<file path="config.mk">
export PLATFORM = ihp-sg13g2
export DESIGN_NAME = boss_proj_manager
export DESIGN_NICKNAME = d
export VERILOG_FILES = /design/src/rtl/boss_proj_manager.sv
export SDC_FILE = /design/constraint.sdc
export NUM_CORES = 1
export LEC_CHECK = 0
export ABC_AREA = 1
export BUFFER_PORTS_ARGS = -buffer_cell sg13g2_buf_2
export CAP_MARGIN = 20
export CORE_AREA = 22 22 163 221
export DETAILED_ROUTE_END_ITERATION = 10
export DIE_AREA = 0 0 185 243
export PLACE_DENSITY_LB_ADDON = 0.25
export REMOVE_ABC_BUFFERS = 1
export SYNTH_ARGS = -nofsm -noshare
export SYNTH_HDL_FRONTEND = slang
export SYNTH_SLANG_ARGS = --single-unit
</file>
<file path="constraint.sdc">
create_clock -name clk_master -period 3.5 [get_ports clk_master]
set_input_delay 0.525 -clock clk_master [delete_from_list [all_inputs] [get_ports clk_master]]
set_output_delay 0.525 -clock clk_master [all_outputs]
set_load 0.02 [all_outputs]
</file>
<file path="src/rtl/boss_proj_manager.sv">
// Five-slot boss projectile manager: spawns, moves and retires projectiles and detects player hits.
// Optional post-hit invulnerability counter is enabled by defining HIT_INVULN_EN.
module boss_proj_manager #(
    parameter int unsigned PROJ_SPEED   = 4,
    parameter int unsigned SCREEN_H     = 480,
    parameter int unsigned PROJ_W       = 10,
    parameter int unsigned PROJ_H       = 15,
    parameter int unsigned PLAYER_W     = 30,
    parameter int unsigned PLAYER_H     = 20,
    parameter int unsigned INVULN_TICKS = 16
) (
    input  logic       clk_master,
    input  logic       rst,
    input  logic       pulse_move,
    input  logic       bossShoot,
    input  logic [9:0] spawn1X,
    input  logic [9:0] spawn2X,
    input  logic [9:0] spawn3X,
    input  logic [9:0] spawn4X,
    input  logic [9:0] spawn5X,
    input  logic [8:0] spawn1Y,
    input  logic [8:0] spawn2Y,
    input  logic [8:0] spawn3Y,
    input  logic [8:0] spawn4Y,
    input  logic [8:0] spawn5Y,
    input  logic [9:0] playerX,
    input  logic [8:0] playerY,
    output logic [4:0] projActive,
    output logic [9:0] proj1X,
    output logic [9:0] proj2X,
    output logic [9:0] proj3X,
    output logic [9:0] proj4X,
    output logic [9:0] proj5X,
    output logic [8:0] proj1Y,
    output logic [8:0] proj2Y,
    output logic [8:0] proj3Y,
    output logic [8:0] proj4Y,
    output logic [8:0] proj5Y,
    output logic       playerHit
);

    typedef enum logic [1:0] {IDLE, MOVE, CHECK} state_t;

    state_t      state_q, state_d;
    logic [9:0]  x_q [5];
    logic [9:0]  x_d [5];
    logic [8:0]  y_q [5];
    logic [8:0]  y_d [5];
    logic [4:0]  act_q, act_d;
    logic        hit_q, hit_d;
    logic        blocked;

    logic [9:0]  sx [5];
    logic [8:0]  sy [5];
    logic [9:0]  sum [5];
    logic [4:0]  ovl;

    assign sx[0] = spawn1X;  assign sy[0] = spawn1Y;
    assign sx[1] = spawn2X;  assign sy[1] = spawn2Y;
    assign sx[2] = spawn3X;  assign sy[2] = spawn3Y;
    assign sx[3] = spawn4X;  assign sy[3] = spawn4Y;
    assign sx[4] = spawn5X;  assign sy[4] = spawn5Y;

    // Move sum is 10 bits wide so a slot near the bottom cannot wrap back to the top.
    always_comb begin
        for (int unsigned i = 0; i < 5; i++) begin
            sum[i] = {1'b0, y_q[i]} + 10'(PROJ_SPEED);
            ovl[i] = ({1'b0, x_q[i]} < {1'b0, playerX} + 11'(PLAYER_W)) &&
                     ({1'b0, playerX} < {1'b0, x_q[i]} + 11'(PROJ_W)) &&
                     ({2'b0, y_q[i]} < {2'b0, playerY} + 11'(PLAYER_H)) &&
                     ({2'b0, playerY} < {2'b0, y_q[i]} + 11'(PROJ_H));
        end
    end

    always_comb begin
        state_d = state_q;
        x_d     = x_q;
        y_d     = y_q;
        act_d   = act_q;
        hit_d   = 1'b0;
        if (bossShoot) begin
            for (int unsigned i = 0; i < 5; i++) begin
                x_d[i]   = sx[i];
                y_d[i]   = sy[i];
                act_d[i] = (sx[i] != '0) || (sy[i] != '0);
            end
            state_d = IDLE;
        end else begin
            unique case (state_q)
                IDLE: if (pulse_move) state_d = MOVE;
                MOVE: begin
                    for (int unsigned i = 0; i < 5; i++) begin
                        if (act_q[i]) begin
                            if (sum[i] >= 10'(SCREEN_H)) act_d[i] = 1'b0;
                            else                         y_d[i]   = sum[i][8:0];
                        end
                    end
                    state_d = CHECK;
                end
                CHECK: begin
                    act_d   = act_q & ~ovl;
                    hit_d   = ((act_q & ovl) != '0) && !blocked;
                    state_d = IDLE;
                end
                default: state_d = IDLE;
            endcase
        end
    end

`ifdef HIT_INVULN_EN
    logic [4:0] cnt_q, cnt_d;

    always_comb begin
        cnt_d = cnt_q;
        if (hit_d)                          cnt_d = 5'(INVULN_TICKS);
        else if (pulse_move && cnt_q != '0) cnt_d = cnt_q - 5'd1;
    end

    assign blocked = (cnt_q != '0);

    always_ff @(posedge clk_master) begin
        if (rst) cnt_q <= '0;
        else     cnt_q <= cnt_d;
    end
`else
    assign blocked = 1'b0;
`endif

    always_ff @(posedge clk_master) begin
        if (rst) begin
            state_q <= IDLE;
            act_q   <= '0;
            hit_q   <= 1'b0;
            for (int unsigned i = 0; i < 5; i++) begin
                x_q[i] <= '0;
                y_q[i] <= '0;
            end
        end else begin
            state_q <= state_d;
            act_q   <= act_d;
            hit_q   <= hit_d;
            for (int unsigned i = 0; i < 5; i++) begin
                x_q[i] <= x_d[i];
                y_q[i] <= y_d[i];
            end
        end
    end

    assign projActive = act_q;
    assign playerHit  = hit_q;
    assign proj1X = x_q[0];  assign proj1Y = y_q[0];
    assign proj2X = x_q[1];  assign proj2Y = y_q[1];
    assign proj3X = x_q[2];  assign proj3Y = y_q[2];
    assign proj4X = x_q[3];  assign proj4Y = y_q[3];
    assign proj5X = x_q[4];  assign proj5Y = y_q[4];

endmodule

</file>
<file path="ihp-sg13g2_excerpts/config.mk">
# Some lines of ihp-sg13g2/config.mk
# A value set with ?= is a default, which the design's own settings replace.
export DONT_USE_CELLS += \
sg13g2_lgcp_1 \
sg13g2_sighold \
sg13g2_slgcp_1 \
sg13g2_dfrbp_2
export IO_PLACER_V ?= Metal2
export IO_PLACER_H ?= Metal3
export MIN_ROUTING_LAYER    ?= Metal2
export MAX_ROUTING_LAYER    ?= Metal5
</file>
<file path="ihp-sg13g2_excerpts/tech.lef">
# Some lines of ihp-sg13g2/lef/sg13g2_tech.lef
LAYER Metal2
  TYPE ROUTING ;
  DIRECTION VERTICAL ;
  PITCH 0.48 ;
  WIDTH 0.20 ;
END Metal2
LAYER Metal3
  TYPE ROUTING ;
  DIRECTION HORIZONTAL ;
  PITCH 0.42 ;
  WIDTH 0.20 ;
END Metal3
LAYER Metal4
  TYPE ROUTING ;
  DIRECTION VERTICAL ;
  PITCH 0.48 ;
  WIDTH 0.20 ;
END Metal4
LAYER Metal5
  TYPE ROUTING ;
  DIRECTION HORIZONTAL ;
  PITCH 0.42 ;
  WIDTH 0.20 ;
END Metal5
# Some lines of ihp-sg13g2/lef/sg13g2_stdcell.lef
SITE CoreSite
  CLASS CORE ;
  SIZE 0.48 BY 3.78 ;
END CoreSite
</file>
<file path="ihp-sg13g2_excerpts/setRC.tcl">
# Some lines of ihp-sg13g2/setRC.tcl
# Resistance in kohm and capacitance in pF, per um of wire. Final timing uses extracted values instead.
set_layer_rc -layer Metal2 -resistance 2.53519E-03 -capacitance 1.69121E-04
set_layer_rc -layer Metal3 -resistance 1.54329E-03 -capacitance 1.82832E-04
set_layer_rc -layer Metal4 -resistance 6.31424E-04 -capacitance 1.66454E-04
set_layer_rc -layer Metal5 -resistance 6.84051E-04 -capacitance 8.57431E-05
set_wire_rc -signal -resistance 2.07259E-03 -capacitance 1.73072E-04
set_wire_rc -clock -resistance 2.48603E-03 -capacitance 1.44812E-04
</file>
<file path="ihp-sg13g2_excerpts/cells.lib">
/* Parts of the Liberty data used for synthesis and timing (excerpt, values as in the source).
   Cells: for some kinds of gate, the type with the most total area after synthesis (run 1). It also
   covers part of the worst setup path after synthesis (run 1). Delay tables are given for some arcs
   of that path, cut to the rows and columns near its slews and loads. Other cells, attributes and
   tables are omitted. */
/* ihp-sg13g2/lib/sg13g2_stdcell_typ_1p20V_25C.lib */
library (sg13g2_stdcell_typ_1p20V_25C) {
  delay_model : table_lookup;
  capacitive_load_unit (1,pf);
  leakage_power_unit : "1pW";
  time_unit : "1ns";
  voltage_unit : "1V";
  input_threshold_pct_fall : 50;
  input_threshold_pct_rise : 50;
  nom_temperature : 25;
  nom_voltage : 1.2;
  output_threshold_pct_fall : 50;
  output_threshold_pct_rise : 50;
  slew_lower_threshold_pct_fall : 20;
  slew_lower_threshold_pct_rise : 20;
  slew_upper_threshold_pct_fall : 80;
  slew_upper_threshold_pct_rise : 80;
  operating_conditions (sg13g2_stdcell_typ_1p20V_25C) {
    process : 1;
    temperature : 25;
    voltage : 1.2;
  }
  lu_table_template (TIMING_DELAY_7x7ds1) {
    variable_1 : input_net_transition;
    variable_2 : total_output_net_capacitance;
  }
  cell (sg13g2_a21oi_1) {
    area : 9.072;
    cell_leakage_power : 114.477;
    pin (Y) {
      direction : "output";
      function : "!((A1*A2)+B1)";
    }
    pin (A1) {
      direction : "input";
      capacitance : 0.00301392;
    }
    pin (A2) {
      direction : "input";
      capacitance : 0.00304949;
    }
    pin (B1) {
      direction : "input";
      capacitance : 0.00287829;
    }
  }
  cell (sg13g2_buf_4) {
    area : 14.5152;
    pin (X) {
      direction : "output";
      function : "A";
      timing () {
        related_pin : "A";
        timing_sense : positive_unate;
        timing_type : combinational;
        cell_fall (TIMING_DELAY_7x7ds1) {
          index_1 ("0.0186, 0.0966");
          index_2 ("0.001, 0.0936, 0.156");
          values ( \
            "0.0624446, 0.126646, 0.162059", \
            "0.0998451, 0.165055, 0.200625" \
          );
        }
      }
    }
    pin (A) {
      direction : "input";
      capacitance : 0.00370215;
    }
  }
  cell (sg13g2_dfrbpq_1) {
    area : 48.9888;
    cell_leakage_power : 510.516;
    pin (Q) {
      direction : "output";
      function : "IQ";
    }
    pin (CLK) {
      direction : "input";
      capacitance : 0.00276968;
    }
    pin (D) {
      direction : "input";
      capacitance : 0.00141962;
    }
    pin (RESET_B) {
      direction : "input";
      capacitance : 0.00508666;
    }
    ff (IQ,IQN) {
      clear : "RESET_B'";
      clocked_on : "CLK";
      next_state : "D";
    }
  }
  cell (sg13g2_nand2_1) {
    area : 7.2576;
    cell_leakage_power : 81.2456;
    pin (Y) {
      direction : "output";
      function : "!(A*B)";
      timing () {
        related_pin : "A";
        timing_sense : negative_unate;
        timing_type : combinational;
        cell_fall (TIMING_DELAY_7x7ds1) {
          index_1 ("0.0186, 0.0966");
          index_2 ("0.001, 0.0234, 0.039");
          values ( \
            "0.0301493, 0.124142, 0.187883", \
            "0.0529312, 0.165599, 0.230177" \
          );
        }
      }
    }
    pin (A) {
      direction : "input";
      capacitance : 0.00288593;
    }
    pin (B) {
      direction : "input";
      capacitance : 0.00297812;
    }
  }
  cell (sg13g2_nor2_1) {
    area : 7.2576;
    cell_leakage_power : 82.9235;
    pin (Y) {
      direction : "output";
      function : "!(A+B)";
    }
    pin (A) {
      direction : "input";
      capacitance : 0.00304068;
    }
    pin (B) {
      direction : "input";
      capacitance : 0.00291906;
    }
  }
  cell (sg13g2_nor2_2) {
    area : 10.8864;
    pin (Y) {
      direction : "output";
      function : "!(A+B)";
      timing () {
        related_pin : "A";
        timing_sense : negative_unate;
        timing_type : combinational;
        cell_fall (TIMING_DELAY_7x7ds1) {
          index_1 ("0.0186, 0.0966");
          index_2 ("0.001, 0.0234, 0.039");
          values ( \
            "0.0236448, 0.0508169, 0.0683908", \
            "0.0488899, 0.091966, 0.11369" \
          );
        }
      }
    }
    pin (A) {
      direction : "input";
      capacitance : 0.00580332;
    }
    pin (B) {
      direction : "input";
      capacitance : 0.00560432;
    }
  }
  cell (sg13g2_o21ai_1) {
    area : 9.072;
    cell_leakage_power : 126.64;
    pin (Y) {
      direction : "output";
      function : "!((A1+A2)*B1)";
    }
    pin (A1) {
      direction : "input";
      capacitance : 0.00337155;
    }
    pin (A2) {
      direction : "input";
      capacitance : 0.0033406;
    }
    pin (B1) {
      direction : "input";
      capacitance : 0.00320963;
    }
  }
  cell (sg13g2_xor2_1) {
    area : 14.5152;
    pin (X) {
      direction : "output";
      function : "(A^B)";
      timing () {
        related_pin : "B";
        timing_sense : non_unate;
        timing_type : combinational;
        cell_rise (TIMING_DELAY_7x7ds1) {
          index_1 ("0.0186, 0.0966, 0.174");
          index_2 ("0.001, 0.0234");
          values ( \
            "0.0503842, 0.183117", \
            "0.0767082, 0.215298", \
            "0.0917659, 0.242442" \
          );
        }
      }
    }
    pin (A) {
      direction : "input";
      capacitance : 0.00574527;
    }
    pin (B) {
      direction : "input";
      capacitance : 0.00513561;
    }
  }
}
</file>
The excerpt's cells in the synthesized netlist (run 1)
{"cell_type": "dfrbpq_1", "n": 103, "area_um2": 5045.8}
{"cell_type": "nand2_1", "n": 364, "area_um2": 2641.8}
{"cell_type": "a21oi_1", "n": 170, "area_um2": 1542.2}
{"cell_type": "nor2_1", "n": 136, "area_um2": 987.0}
{"cell_type": "o21ai_1", "n": 106, "area_um2": 961.6}
{"cell_type": "nor2_2", "n": 11, "area_um2": 119.8}
{"cell_type": "xor2_1", "n": 7, "area_um2": 101.6}
{"cell_type": "buf_4", "n": 6, "area_um2": 87.1}
{"cell_type": "other types (24)", "n": 578, "area_um2": 5308.0}
{"cell_type": "total", "n": 1481, "area_um2": 16795.0}

Worst setup path after synthesis (run 1), arc by arc
Ideal clock, no wire load.
{"block": "synth_launch", "kind": "input-to-reg", "port_arrival_ns": 0.5250}
{"cell_type": "buf_16", "arc": "A->X", "edge_in_out": "fall->fall", "input_slew_ns": 0.0000, "fanout": 9, "output_load_pF": 0.0314, "cell_delay_ns": 0.0597, "out_arrival_ns": 0.5847}
{"cell_type": "nor2_2", "arc": "A->Y", "edge_in_out": "fall->rise", "input_slew_ns": 0.0212, "fanout": 6, "output_load_pF": 0.0220, "cell_delay_ns": 0.1030, "out_arrival_ns": 0.6877}
{"cell_type": "nand3_1", "arc": "A->Y", "edge_in_out": "rise->fall", "input_slew_ns": 0.1075, "fanout": 1, "output_load_pF": 0.0036, "cell_delay_ns": 0.0888, "out_arrival_ns": 0.7765}
{"cell_type": "buf_4", "arc": "A->X", "edge_in_out": "fall->fall", "input_slew_ns": 0.0690, "fanout": 5, "output_load_pF": 0.0164, "cell_delay_ns": 0.0974, "out_arrival_ns": 0.8739}
{"cell_type": "xor2_1", "arc": "B->X", "edge_in_out": "fall->rise", "input_slew_ns": 0.0292, "fanout": 6, "output_load_pF": 0.0209, "cell_delay_ns": 0.1728, "out_arrival_ns": 1.0467}
{"cell_type": "inv_2", "arc": "A->Y", "edge_in_out": "rise->fall", "input_slew_ns": 0.1992, "fanout": 5, "output_load_pF": 0.0154, "cell_delay_ns": 0.0807, "out_arrival_ns": 1.1273}
{"cell_type": "a22oi_1", "arc": "A1->Y", "edge_in_out": "fall->rise", "input_slew_ns": 0.0589, "fanout": 1, "output_load_pF": 0.0031, "cell_delay_ns": 0.0811, "out_arrival_ns": 1.2084}
{"cell_type": "nand2_1", "arc": "B->Y", "edge_in_out": "rise->fall", "input_slew_ns": 0.0794, "fanout": 1, "output_load_pF": 0.0028, "cell_delay_ns": 0.0627, "out_arrival_ns": 1.2711}
{"cell_type": "nand2_1", "arc": "A->Y", "edge_in_out": "fall->rise", "input_slew_ns": 0.0355, "fanout": 1, "output_load_pF": 0.0029, "cell_delay_ns": 0.0332, "out_arrival_ns": 1.3043}
{"cell_type": "nand2_1", "arc": "A->Y", "edge_in_out": "rise->fall", "input_slew_ns": 0.0314, "fanout": 1, "output_load_pF": 0.0028, "cell_delay_ns": 0.0419, "out_arrival_ns": 1.3462}
{"cell_type": "nand2_1", "arc": "A->Y", "edge_in_out": "fall->rise", "input_slew_ns": 0.0356, "fanout": 1, "output_load_pF": 0.0029, "cell_delay_ns": 0.0332, "out_arrival_ns": 1.3794}
{"cell_type": "nand2_1", "arc": "A->Y", "edge_in_out": "rise->fall", "input_slew_ns": 0.0329, "fanout": 1, "output_load_pF": 0.0055, "cell_delay_ns": 0.0540, "out_arrival_ns": 1.4334}
{"cell_type": "nor2b_2", "arc": "A->Y", "edge_in_out": "fall->rise", "input_slew_ns": 0.0459, "fanout": 2, "output_load_pF": 0.0058, "cell_delay_ns": 0.0528, "out_arrival_ns": 1.4862}
{"cell_type": "nand3_1", "arc": "A->Y", "edge_in_out": "rise->fall", "input_slew_ns": 0.0470, "fanout": 1, "output_load_pF": 0.0055, "cell_delay_ns": 0.0812, "out_arrival_ns": 1.5674}
{"cell_type": "nand2_2", "arc": "B->Y", "edge_in_out": "fall->rise", "input_slew_ns": 0.0780, "fanout": 1, "output_load_pF": 0.0058, "cell_delay_ns": 0.0514, "out_arrival_ns": 1.6188}
{"cell_type": "nor2_2", "arc": "A->Y", "edge_in_out": "rise->fall", "input_slew_ns": 0.0366, "fanout": 1, "output_load_pF": 0.0059, "cell_delay_ns": 0.0362, "out_arrival_ns": 1.6550}
{"cell_type": "a21oi_2", "arc": "A1->Y", "edge_in_out": "fall->rise", "input_slew_ns": 0.0237, "fanout": 1, "output_load_pF": 0.0014, "cell_delay_ns": 0.0455, "out_arrival_ns": 1.7005}
{"block": "synth_path_end", "t_arrival_ns": 1.7005, "required_time_ns": 3.3786, "slack_ns": 1.6781}

==> key figures, run 1 <==
Setup path
  • Crit path largest cell delay: 0.33 ns
  • Cell type of the slowest stage on the worst timing path: sg13g2_xor2_1
  • Kind of start point of the critical path: input pin
  • Arrival time at the worst endpoint: 2.17 ns
  • CP delay by family, top: simple AND/OR/NAND/NOR gates
  • Internal reg-to-reg setup slack: 1.70 ns
  • Setup CP Type: input pin to flip-flop
  • Critical path capture point type: flip-flop
  • Most numerous cell on the critical path: sg13g2_nand2_1
  • Maximum net fanout on the critical path: 6
  • Sum of buffers and inverters on the critical path: 2
  • Required time reported for the critical path endpoint: 3.68 ns
  • Cells along the critical path: buf_2, nor2_2, nand3_1, xor2_1, inv_2, a22oi_1, nand2_1, nand2_1, nand2_1, nand2_1, nand2_1, nor2b_2, nand3_1, nand2_2, nor2_2, a21oi_2

Final layout
  • Leading cell type in the layout, fill and taps excluded: sg13g2_nand2_1
  • Nets: 1924
  • Filler-free cell count of the finished design: 1813
  • Synthesis-to-finish area growth: 19.25%
  • Most used cells in the layout excluding fill and tap cells: 364 x sg13g2_nand2_1, 218 x sg13g2_buf_2, 175 x sg13g2_inv_1
  • Fraction of final layout cells with drive strength greater than 1: 15.28%
  • Number of antenna cells inserted: 0

STA
  • Sum Neg Setup Slack: 0 ns
  • Worst-margin pin slew: 0.3820 ns
  • Final setup violation count: 0
  • Final hold violations: 0
  • Maximum clock skew at final layout: 0.003205 ns
  • Setup repair after global routing missed its margin: false
  • Number of max-slew violations in the final report: 0
  • Tmin final: 1.991 ns
  • Maximum achievable frequency: 0.5023 GHz
  • Pins over their fanout limit: 1
  • Tcrit/Tclk final: 56.88%
  • Headroom to the max-slew limit: 84.77%

Clocking
  • TritonCTS clock tree: done
  • Maximum level of the CTS H-tree: 4
  • Worst-path clk slew: 0.03 ns
  • Clock latency on the worst-skew pair: 0.30 ns
  • Hold buffer count at CTS: 0
  • Clock root buffer: sg13g2_buf_8
  • Clk sinks: 103
  • CTS max path bufs: 2
  • Resized Gates After CTS: 0
  • CTS buffer count: 17
  • Post-CTS repair timing setup buffer count: 0

Synthesis
  • Ys Warns: 1
  • Synthesized area divided by synthesized cell count: 11.34 µm²
  • Post-synthesis register bit count: 103
  • Number of instances in the synthesized netlist: 1481
  • Fraction of the yosys area taken by sequential cells: 30.04%
  • Dominant synthesized flop cell: sg13g2_dfrbpq_1
  • Cell area after synthesis: 16800 µm²
  • Count of cell types in the netlist: 32

Hold path
  • Worst min-delay path category: flip-flop to flip-flop

Outcome
  • Violated checks: fanout limit
  • Status: finished with violations

Die
  • Well tap count: 0
  • Die X: 185 µm
  • Boundary Pins: 219
  • Core ar.: 27640 µm²
  • Y dimension of the die: 243 µm
  • Die ar.: 44960 µm²
  • Starting density of the core: 60.76%
  • Placement row count: 52

Detailed routing
  • Number of DRC violations after detailed-routing iteration 0: 922
  • Wire length reported by the detailed router: 46860 µm
  • Uppermost signal routing layer after detailed routing: Metal4
  • Vias after detailed routing: 11250
  • WL Metal2: 23800 µm
  • Routed Metal3 length: 18000 µm
  • Wire per inst: 25.85 µm
  • DRC errors left: 0
  • Initial DRT Pass Iterations: 4
  • Post-route ant nets: 0
  • Via density per instance: 6.204
  • Metal4 routed wirelength: 5067 µm

Run
  • # Max-Cap Violations: 0

Global route
  • Number of global-route vias before repair: 10180
  • Aggregate global routing overflow: 0
  • Maximum number of pins on one net before global-route repair: 17
  • Global-route wire length before repair: 69750 µm
  • Number of antenna violations at the first check in global routing: 0
  • Global Route Usage Sum: 13.70%

Place
  • Dpl hpwl: 39550 µm
  • GPL Wtd Cong: 0.5825
  • Cell count after placement: 1787
  • Quantity of I/O buffers inserted on ports: 218

Power and ir drop
  • Worst supply voltage drop on vdd: 4.506 mV
  • Power Dens Cells: 175.3 nW/µm²
  • Leakage: 557.2 nW
-- registers in the layout (all words and copies together) (netlist names) --
signal	flops
state_q	2
proj5Y	9
playerHit	1
proj4X	10
proj2X	10
proj3X	10
projActive	5
proj5X	10
proj3Y	9
proj1Y	9
proj2Y	9
proj1X	10
proj4Y	9
-- kinds of logic after synthesis --
| group | synth area share (%) |
|---|---|
| AOI/OAI and AO/OA | 21.14 |
| xor gates and xnor gates | 5.618 |
| buffers and inverters | 10.18 |
| DFF | 30.04 |
| other | 0.04321 |
| and+or+nand+nor | 32.98 |
-- report_power, final --
group	internal (mW)	total [mW]	switching, mW
clock network	0.692	1.08	0.383
registers	1.68	1.75	0.0692
logic	0.248	0.690	0.442
-- cell type report --
class | instances | area (µm²)
repair buffers | 279 | 2420
flip-flops and latches | 103 | 5046
fillers | 1510 | 7613
multi-input cells | 1125 | 10040
tie cells | 103 | 747.5
inverters | 177 | 983.4
clock buffers | 17 | 749.3
clock inverters | 9 | 48.99
-- final timing paths --
check / end / cells past startpoint / start
max: playerHit$_SDFF_PP0_ / 16 / playerX[1]
min reg2reg: state_q[0]$_SDFFE_PP0P_ / 2 / state_q[1]$_SDFFE_PP0P_
max reg2reg: projActive[1]$_SDFFE_PP0P_ / 13 / proj2X[1]$_SDFFE_PP0P_
min: state_q[0]$_SDFFE_PP0P_ / 2 / state_q[1]$_SDFFE_PP0P_
-- synth_stat cells, types with 2 or more instances --
cell type | count | area, µm²
sg13g2_nor4_1 | 23 | 250.4
sg13g2_nor3_1 | 14 | 127.0
sg13g2_o21ai_1 | 106 | 961.6
sg13g2_and3_1 | 3 | 38.10
sg13g2_a22oi_1 | 73 | 791.9
sg13g2_nor2_1 | 136 | 987.0
sg13g2_a21oi_1 | 170 | 1542
sg13g2_buf_8 | 3 | 70.76
sg13g2_nand2b_1 | 24 | 217.7
sg13g2_inv_1 | 166 | 903.6
sg13g2_buf_1 | 57 | 413.7
sg13g2_buf_16 | 2 | 90.72
sg13g2_a21o_1 | 4 | 50.80
sg13g2_nand2_2 | 16 | 174.2
sg13g2_xor2_1 | 7 | 101.6
sg13g2_nor2b_1 | 4 | 36.29
sg13g2_a21oi_2 | 3 | 43.55
sg13g2_nand3b_1 | 7 | 88.91
sg13g2_dfrbpq_1 | 103 | 5046
sg13g2_a221oi_1 | 11 | 159.7
sg13g2_nand3_1 | 71 | 644.1
sg13g2_buf_4 | 6 | 87.09
sg13g2_xnor2_1 | 58 | 841.9
sg13g2_inv_2 | 11 | 79.83
sg13g2_nand2_1 | 364 | 2642
sg13g2_and2_1 | 5 | 45.36
sg13g2_buf_2 | 7 | 63.50
sg13g2_nand4_1 | 13 | 141.5
sg13g2_nor2_2 | 11 | 119.8
-- tightest hold or removal path: cells and delay by family (launching register included) --
kind	cells	cell delay, ns
buffers and inverters	1	0.04
flip-flops	1	0.18
AND/OR/NAND/NOR	1	0.07
-- metal layers --
metal | up-vias | track usage [%]
Metal3 | 682 | 18.01
Metal4 | 0 | 0.9749
Metal1 | 5528 | -
Metal5 | - | 0
Metal2 | 5037 | 38.32
-- stage by stage --
| stage | hold slack [ns] | total power [mW] | setup slack, ns | utilization (%) | area (µm²) |
|---|---|---|---|---|---|
| 2_1_floorplan | 0.3028 | 2.160 | 1.120 | - | 16810 |
| 3_3_place_gp | 0.3098 | 2.414 | 1.304 | 69.57 | 19230 |
| 3_5_place_dp | 0.3148 | 2.434 | 1.229 | 69.57 | 19230 |
| 4_1_cts | 0.3225 | 3.515 | 1.543 | 72.46 | 20030 |
| 5_1_grt | 0.3466 | 3.645 | 1.334 | 72.46 | 20030 |
| 6_report | 0.3198 | 3.511 | 1.509 | 72.46 | 20030 |
No activity file was read; power rests on OpenSTA's default activity.
==> run 2: changes to the inputs <==
--- a/config.mk
+++ b/config.mk
@@ -8,9 +8,9 @@
 export ABC_AREA = 1
 export BUFFER_PORTS_ARGS = -buffer_cell sg13g2_buf_2
 export CAP_MARGIN = 20
-export CORE_AREA = 22 22 163 221
+export CORE_AREA = 22 22 167 228
 export DETAILED_ROUTE_END_ITERATION = 10
-export DIE_AREA = 0 0 185 243
+export DIE_AREA = 0 0 189 250
 export PLACE_DENSITY_LB_ADDON = 0.25
 export REMOVE_ABC_BUFFERS = 1
 export SYNTH_ARGS = -nofsm -noshare
==> constraint.sdc (replaced) <==
create_clock -name clk_master -period 1.9 [get_ports clk_master]
set_input_delay 0.285 -clock clk_master [delete_from_list [all_inputs] [get_ports clk_master]]
set_output_delay 0.285 -clock clk_master [all_outputs]
set_load 0.02 [all_outputs]
==> key figures, run 2 (same netlist as run 1, synthesis figures left out) <==
Setup path
  • Sum of buffers and inverters on the critical path: 0 (was 2)
  • Crit path largest cell delay: 0.30 ns (was 0.33 ns)
  • Most numerous cell on the critical path: sg13g2_nand3_1 (was sg13g2_nand2_1)
  • Setup CP Type: flip-flop to flip-flop (was input pin to flip-flop)
  • Number of logic stages on the critical path including buffering: 13 (was 16)
  • Critical path capture point type: flip-flop (unchanged)
  • Arrival time at the worst endpoint: 1.91 ns (was 2.17 ns)
  • Required time reported for the critical path endpoint: 2.08 ns (was 3.68 ns)
  • Worst reg-to-reg path cell count: 13 (unchanged)
  • Cell type of the slowest stage on the worst timing path: sg13g2_dfrbpq_1 (was sg13g2_xor2_1)
  • Maximum net fanout on the critical path: 7 (was 6)
  • Cells along the critical path: nand2_2, nand2_1, nand3_1, nor2_2, nand3_1, and3_1, a21oi_1, nand2_1, nor2_1, nand3_1, nand2_2, nor2_2, a21oi_2 (was buf_2, nor2_2, nand3_1, xor2_1, inv_2, a22oi_1, nand2_1, nand2_1, nand2_1, nand2_1, nand2_1, nor2b_2, nand3_1, nand2_2, nor2_2, a21oi_2)
  • Kind of start point of the critical path: flip-flop (was input pin)
  • CP delay by family, top: simple AND/OR/NAND/NOR gates (unchanged)

STA
  • Hold slack final: 0.1560 ns (was 0.3198 ns)
  • Setup repair after global routing missed its margin: false (unchanged)
  • Pins over their fanout limit: 1 (unchanged)
  • Number of max-slew violations in the final report: 0 (unchanged)
  • Worst-margin pin slew: 0.4015 ns (was 0.3820 ns)
  • Final hold violations: 0 (unchanged)
  • Tcrit/Tclk final: 90.88%
  • Maximum clock skew at final layout: 0.008197 ns (was 0.003205 ns)
  • Final setup violation count: 0 (unchanged)
  • Tmin final: 1.727 ns
  • Headroom to the max-slew limit: 83.99% (was 84.77%)
  • Maximum achievable frequency: 0.5791 GHz

Detailed routing
  • Vias after detailed routing: 11230 (was 11250)
  • Initial DRT Pass Iterations: 5 (was 4)
  • DRC errors left: 0 (unchanged)
  • Wire length reported by the detailed router: 46950 µm (was 46860 µm)
  • Post-route ant nets: 0 (unchanged)
  • Number of DRC violations after detailed-routing iteration 0: 1045 (was 922)
  • Via density per instance: 6.099 (was 6.204)
  • Wire per inst: 25.50 µm (was 25.85 µm)

Global route
  • Metal2 global-route usage: 37.55% (was 38.32%)
  • Number of antenna violations at the first check in global routing: 0 (unchanged)
  • Number of global-route vias before repair: 10010 (was 10180)
  • GR Metal3 Demand/Resource: 16.78% (was 18.01%)
  • Most used routing layer in global routing: Metal2 (unchanged)
  • Metal4 demand-to-capacity share in global routing: 0.4313% (was 0.9749%)
  • Maximum number of pins on one net before global-route repair: 17 (unchanged)
  • Global Route Usage Sum: 13.02% (was 13.70%)
  • Aggregate global routing overflow: 0 (unchanged)
  • Global-route wire length before repair: 69570 µm (was 69750 µm)

Power and ir drop
  • Leakage: 662.1 nW (was 557.2 nW)
  • Power Dens Cells: 319.8 nW/µm² (was 175.3 nW/µm²)
  • Worst supply voltage drop on vdd: 26.25 mV (was 4.506 mV)
  • Total Power: 6.475 mW (was 3.511 mW)

Clocking
  • Post-CTS repair timing setup buffer count: 0 (unchanged)
  • Clock latency on the worst-skew pair: 0.30 ns (about the same)
  • Hold buffer count at CTS: 0 (unchanged)
  • Maximum level of the CTS H-tree: 4 (unchanged)
  • Worst-path clk slew: 0.03 ns (about the same)
  • CTS buffer count: 17 (unchanged)
  • CTS max path bufs: 2 (unchanged)
  • Clk sinks: 103 (unchanged)
  • Clock root buffer: sg13g2_buf_8 (unchanged)
  • TritonCTS clock tree: done (unchanged)
  • Resized Gates After CTS: 0 (unchanged)

Run
  • # Max-Cap Violations: 0 (unchanged)

Final layout
  • Filler instances: 1661 (was 1510)
  • Nets: 1952 (was 1924)
  • Most used cells in the layout excluding fill and tap cells: 364 x sg13g2_nand2_1, 225 x sg13g2_buf_2, 174 x sg13g2_inv_1 (was 364 x sg13g2_nand2_1, 218 x sg13g2_buf_2, 175 x sg13g2_inv_1)
  • Fraction of final layout cells with drive strength greater than 1: 15.48% (was 15.28%)
  • Finished Core Util: 68.66% (was 72.46%)
  • Synthesis-to-finish area growth: 20.54% (was 19.25%)
  • Leading cell type in the layout, fill and taps excluded: sg13g2_nand2_1 (unchanged)
  • Number of antenna cells inserted: 0 (unchanged)
  • Total non-filler cell area in the finished layout: 20250 µm² (was 20030 µm²)
  • Filler-free cell count of the finished design: 1841 (was 1813)

Die
  • Boundary Pins: 219 (unchanged)
  • Placement row count: 54 (was 52)
  • Well tap count: 0 (unchanged)
  • Die ar.: 47250 µm² (was 44960 µm²)
  • Starting density of the core: 56.96% (was 60.76%)
  • Die X: 189 µm (was 185 µm)
  • Y dimension of the die: 250 µm (was 243 µm)
  • Core ar.: 29490 µm² (was 27640 µm²)

Outcome
  • Status: finished with violations (unchanged)
  • Violated checks: fanout limit (unchanged)

Place
  • GPL Wtd Cong: 0.5926 (was 0.5825)
  • Dpl hpwl: 39780 µm (was 39550 µm)
  • Cell count after placement: 1815 (was 1787)
  • Dpl cell area: 19450 µm² (was 19230 µm²)
  • Quantity of I/O buffers inserted on ports: 218 (unchanged)

Hold path
  • Worst min-delay path category: input pin to flip-flop (was flip-flop to flip-flop)
  • Number of cells traversed by the worst hold path: 2 (unchanged)
==> run 2: cell count changes in the layout (fill, tap and decap cells not counted) <==
cell / before / now
sg13g2_inv_2: 11 / 12
sg13g2_inv_1: 175 / 174
sg13g2_buf_1: 61 / 82
sg13g2_buf_2: 218 / 225
==> run 2: per-layer routing <==
layer   vias up  share of wire, %  wire, µm
Metal1     5592                 -         -
Metal2     4985                52     24540
Metal3      641                37     17590
Metal4       10                10      4772
Metal5        -              0.10        48
==> run 2: through the flow <==
stage               setup TNS, ns  worst slack [ns]
finish                          0            0.1732
floorplan                  -2.427           -0.2401
CTS                             0            0.1529
global placement                0            0.1342
detailed placement              0           0.08880
global route                    0           0.01891
==> run 2: worst register-to-register path: stages, from the launching register on <==
cell and delay [ns]:
sg13g2_dfrbpq_1 0.30, sg13g2_nand2_2 0.11, sg13g2_nand2_1 0.09, sg13g2_nand3_1 0.19, sg13g2_nor2_2 0.11, sg13g2_nand3_1 0.16, sg13g2_and3_1 0.13, sg13g2_a21oi_1 0.08
sg13g2_nand2_1 0.08, sg13g2_nor2_1 0.10, sg13g2_nand3_1 0.13, sg13g2_nand2_2 0.05, sg13g2_nor2_2 0.04, sg13g2_a21oi_2 0.05
==> run 2: where the power goes <==
group | total, mW | switching (mW) | internal [mW]
clock | 1.98 | 0.704 | 1.28
combinational | 1.28 | 0.813 | 0.467
sequential | 3.22 | 0.127 | 3.09
total | 6.47 | 1.64 | 4.83
==> run 2: path summary, 6_finish.rpt <==
kind              slack [ns]                      to                   start
hold reg to reg         0.33  proj2X[0]$_SDFFE_PP0P_  proj2X[0]$_SDFFE_PP0P_
hold / removal          0.16  proj3Y[6]$_SDFFE_PP0P_                     rst
setup reg to reg        0.17    playerHit$_SDFF_PP0_  proj3X[1]$_SDFFE_PP0P_
setup / recovery        0.17    playerHit$_SDFF_PP0_  proj3X[1]$_SDFFE_PP0P_
==> run 2: cell type report <==
class                      count  area, µm²  share of cell area [%]
clock inverter                 9      48.99                  0.2419
tie                          103      747.5                   3.692
clock buffer                  17      749.3                   3.701
inverter                     177      985.2                   4.866
timing repair buffer         307       2636                   13.02
sequential                   103       5046                   24.92
multi-input combinational   1125      10040                   49.56
==> run 3: changes to the inputs <==
--- a/config.mk
+++ b/config.mk
@@ -8,9 +8,10 @@
 export ABC_AREA = 1
 export BUFFER_PORTS_ARGS = -buffer_cell sg13g2_buf_2
 export CAP_MARGIN = 20
-export CORE_AREA = 22 22 167 228
+export CORE_AREA = 18 18 163 224
+export CTS_BUF_LIST = sg13g2_buf_4
 export DETAILED_ROUTE_END_ITERATION = 10
-export DIE_AREA = 0 0 189 250
+export DIE_AREA = 0 0 181 242
 export PLACE_DENSITY_LB_ADDON = 0.25
 export REMOVE_ABC_BUFFERS = 1
 export SYNTH_ARGS = -nofsm -noshare
==> key figures, run 3 (same netlist as run 1, synthesis figures left out) <==
Outcome
  • Status: finished with violations (unchanged)
  • Violated checks: fanout limit (unchanged)

STA
  • Maximum achievable frequency: 0.5724 GHz (was 0.5791 GHz)
  • Sum Neg Setup Slack: 0 ns (unchanged)
  • Tcrit/Tclk final: 91.95% (was 90.88%)
  • Pins over their fanout limit: 1 (unchanged)
  • Tmin final: 1.747 ns (was 1.727 ns)
  • Setup repair after global routing missed its margin: false (unchanged)
  • Final hold violations: 0 (unchanged)
  • Headroom to the max-slew limit: 87.64% (was 83.99%)
  • Final setup violation count: 0 (unchanged)
  • Maximum clock skew at final layout: 0.007183 ns (was 0.008197 ns)
  • Final critical-path setup slack: 0.1530 ns (was 0.1732 ns)
  • Number of max-slew violations in the final report: 0 (unchanged)
  • Worst-margin pin slew: 0.3100 ns (was 0.4015 ns)

Power and ir drop
  • Leakage: 664.4 nW (was 662.1 nW)
  • Power Dens Cells: 271.5 nW/µm² (was 319.8 nW/µm²)
  • Worst supply voltage drop on vdd: 8.106 mV (was 26.25 mV)

Final layout
  • Most used cells in the layout excluding fill and tap cells: 364 x sg13g2_nand2_1, 227 x sg13g2_buf_2, 175 x sg13g2_inv_1 (was 364 x sg13g2_nand2_1, 225 x sg13g2_buf_2, 174 x sg13g2_inv_1)
  • Number of antenna cells inserted: 0 (unchanged)
  • Nets: 1960 (was 1952)
  • Fraction of final layout cells with drive strength greater than 1: 15.68% (was 15.48%)
  • Synthesis-to-finish area growth: 18.11% (was 20.54%)
  • Leading cell type in the layout, fill and taps excluded: sg13g2_nand2_1 (unchanged)

Detailed routing
  • Vias after detailed routing: 11220 (was 11230)
  • Number of DRC violations after detailed-routing iteration 0: 893 (was 1045)
  • Post-route ant nets: 0 (unchanged)
  • DRC errors left: 0 (unchanged)
  • Wire length reported by the detailed router: 46240 µm (was 46950 µm)
  • Via density per instance: 6.067 (was 6.099)
  • Initial DRT Pass Iterations: 5 (unchanged)
  • Wire per inst: 25.01 µm (was 25.50 µm)

Global route
  • Number of antenna violations at the first check in global routing: 0 (unchanged)
  • Maximum number of pins on one net before global-route repair: 17 (unchanged)
  • Metal2 global-route usage: 38.41% (was 37.55%)
  • Metal4 demand-to-capacity share in global routing: 0.8175% (was 0.4313%)
  • Most used routing layer in global routing: Metal2 (unchanged)
  • Number of global-route vias before repair: 10260 (was 10010)
  • Global Route Usage Sum: 13.85% (was 13.02%)
  • GR Metal3 Demand/Resource: 18.77% (was 16.78%)
  • Aggregate global routing overflow: 0 (unchanged)
  • Global-route wire length before repair: 69780 µm (was 69570 µm)

Setup path
  • Kind of start point of the critical path: flip-flop (unchanged)
  • Critical path capture point type: flip-flop (unchanged)
  • Required time reported for the critical path endpoint: 2.09 ns (was 2.08 ns)
  • Setup CP Type: flip-flop to flip-flop (unchanged)
  • Arrival time at the worst endpoint: 1.94 ns (was 1.91 ns)
  • Maximum net fanout on the critical path: 5 (was 7)

Clocking
  • TritonCTS clock tree: done (unchanged)
  • Clock root buffer: sg13g2_buf_4 (was sg13g2_buf_8)
  • Clk sinks: 103 (unchanged)
  • Hold buffer count at CTS: 0 (unchanged)
  • CTS buffer count: 17 (unchanged)
  • Clock latency on the worst-skew pair: 0.31 ns (was 0.30 ns)
  • Maximum level of the CTS H-tree: 4 (unchanged)
  • Worst-path clk slew: 0.06 ns (was 0.03 ns)
  • CTS max path bufs: 2 (unchanged)

Die
  • Core ar.: 29490 µm² (unchanged)
  • Boundary Pins: 219 (unchanged)
  • Die ar.: 43800 µm² (was 47250 µm²)
  • Y dimension of the die: 242 µm (was 250 µm)
  • Die X: 181 µm (was 189 µm)
  • Placement row count: 54 (unchanged)
  • Well tap count: 0 (unchanged)
  • Starting density of the core: 56.96% (unchanged)

Place
  • GPL Wtd Cong: 0.5835 (was 0.5926)
  • Quantity of I/O buffers inserted on ports: 218 (unchanged)
  • Dpl hpwl: 38800 µm (was 39780 µm)
  • Worst slack at placement: 0.06390 ns (was 0.08880 ns)

Hold path
  • Worst min-delay path category: input pin to flip-flop (unchanged)

Run
  • # Max-Cap Violations: 0 (unchanged)
## run 3: cell types whose count changed in the layout (fill, tap and decap cells not counted)
| cell | change |
|---|---|
| sg13g2_buf_16 | -16 |
| sg13g2_inv_2 | -1 |
| sg13g2_buf_4 | +19 |
| sg13g2_nor2_2 | +1 |
| sg13g2_buf_1 | +3 |
| sg13g2_nor2_1 | -1 |
| sg13g2_buf_2 | +2 |
| sg13g2_inv_1 | +1 |
## run 3: cell type report
type | count | area [µm²]
clock buffer | 17 | 246.8
clock inverter | 9 | 48.99
sequential | 103 | 5046
timing repair buffer | 315 | 2729
tie | 103 | 747.5
fill | 1714 | 9651
inverter | 177 | 983.4
multi-input combinational | 1125 | 10040
## run 3: final timing paths
check                    startpoint                endpoint  slack (ns)  depth (start not counted)
max          proj5X[2]$_SDFFE_PP0P_    playerHit$_SDFF_PP0_        0.15                         12
min                      spawn4X[4]  proj4X[4]$_SDFFE_PP0P_        0.15                          3
max reg2reg  proj5X[2]$_SDFFE_PP0P_    playerHit$_SDFF_PP0_        0.15                         12
min reg2reg  proj4X[0]$_SDFFE_PP0P_  proj4X[0]$_SDFFE_PP0P_        0.34                          2
## run 3: per-layer routing
metal / wire, µm / vias to the layer above
Metal1: - / 5609
Metal2: 23240 / 4986
Metal3: 18130 / 615
Metal4: 4830 / 8
Metal5: 41 / -
## run 3: timing repair
item / in CTS / in global routing
gates resized for setup: 0 / 1
setup buffers: 0 / 3
endpoints found under the setup margin: 0 / 3
## run 3: per-stage QoR
step / power (mW) / std cells / utilization (%) / instance area [µm²] / hold slack, ns
after floorplan: 3.978 / 1508 / - / 16810 / 0.3028
after global placement: 4.483 / 1819 / 66.14 / 19500 / 0.3173
after detailed placement: 4.508 / 1820 / 66.16 / 19510 / 0.3190
after CTS: 5.387 / 1846 / 67.16 / 19810 / 0.1281
after global routing: 5.639 / 1849 / 67.28 / 19840 / 0.1099
final: 5.388 / 1849 / 67.28 / 19840 / 0.1516
## run 3: worst max-delay path: stages (launching register included)
cell	delay, ns
sg13g2_dfrbpq_1	0.26
sg13g2_nand2_1	0.14
sg13g2_nand2_1	0.11
sg13g2_nand3_1	0.11
sg13g2_nand3b_1	0.21
sg13g2_xnor2_1	0.17
sg13g2_a22oi_1	0.10
sg13g2_nand2_1	0.11
sg13g2_a21oi_1	0.11
sg13g2_nand3_1	0.14
sg13g2_nand2_1	0.08
sg13g2_nor2_2	0.04
sg13g2_a21oi_2	0.06
## run 3: report_power, final
part           internal (mW)  switching (mW)  total, mW
combinational          0.473           0.819       1.29
sequential              3.07           0.126       3.19
clock                  0.344           0.556      0.900
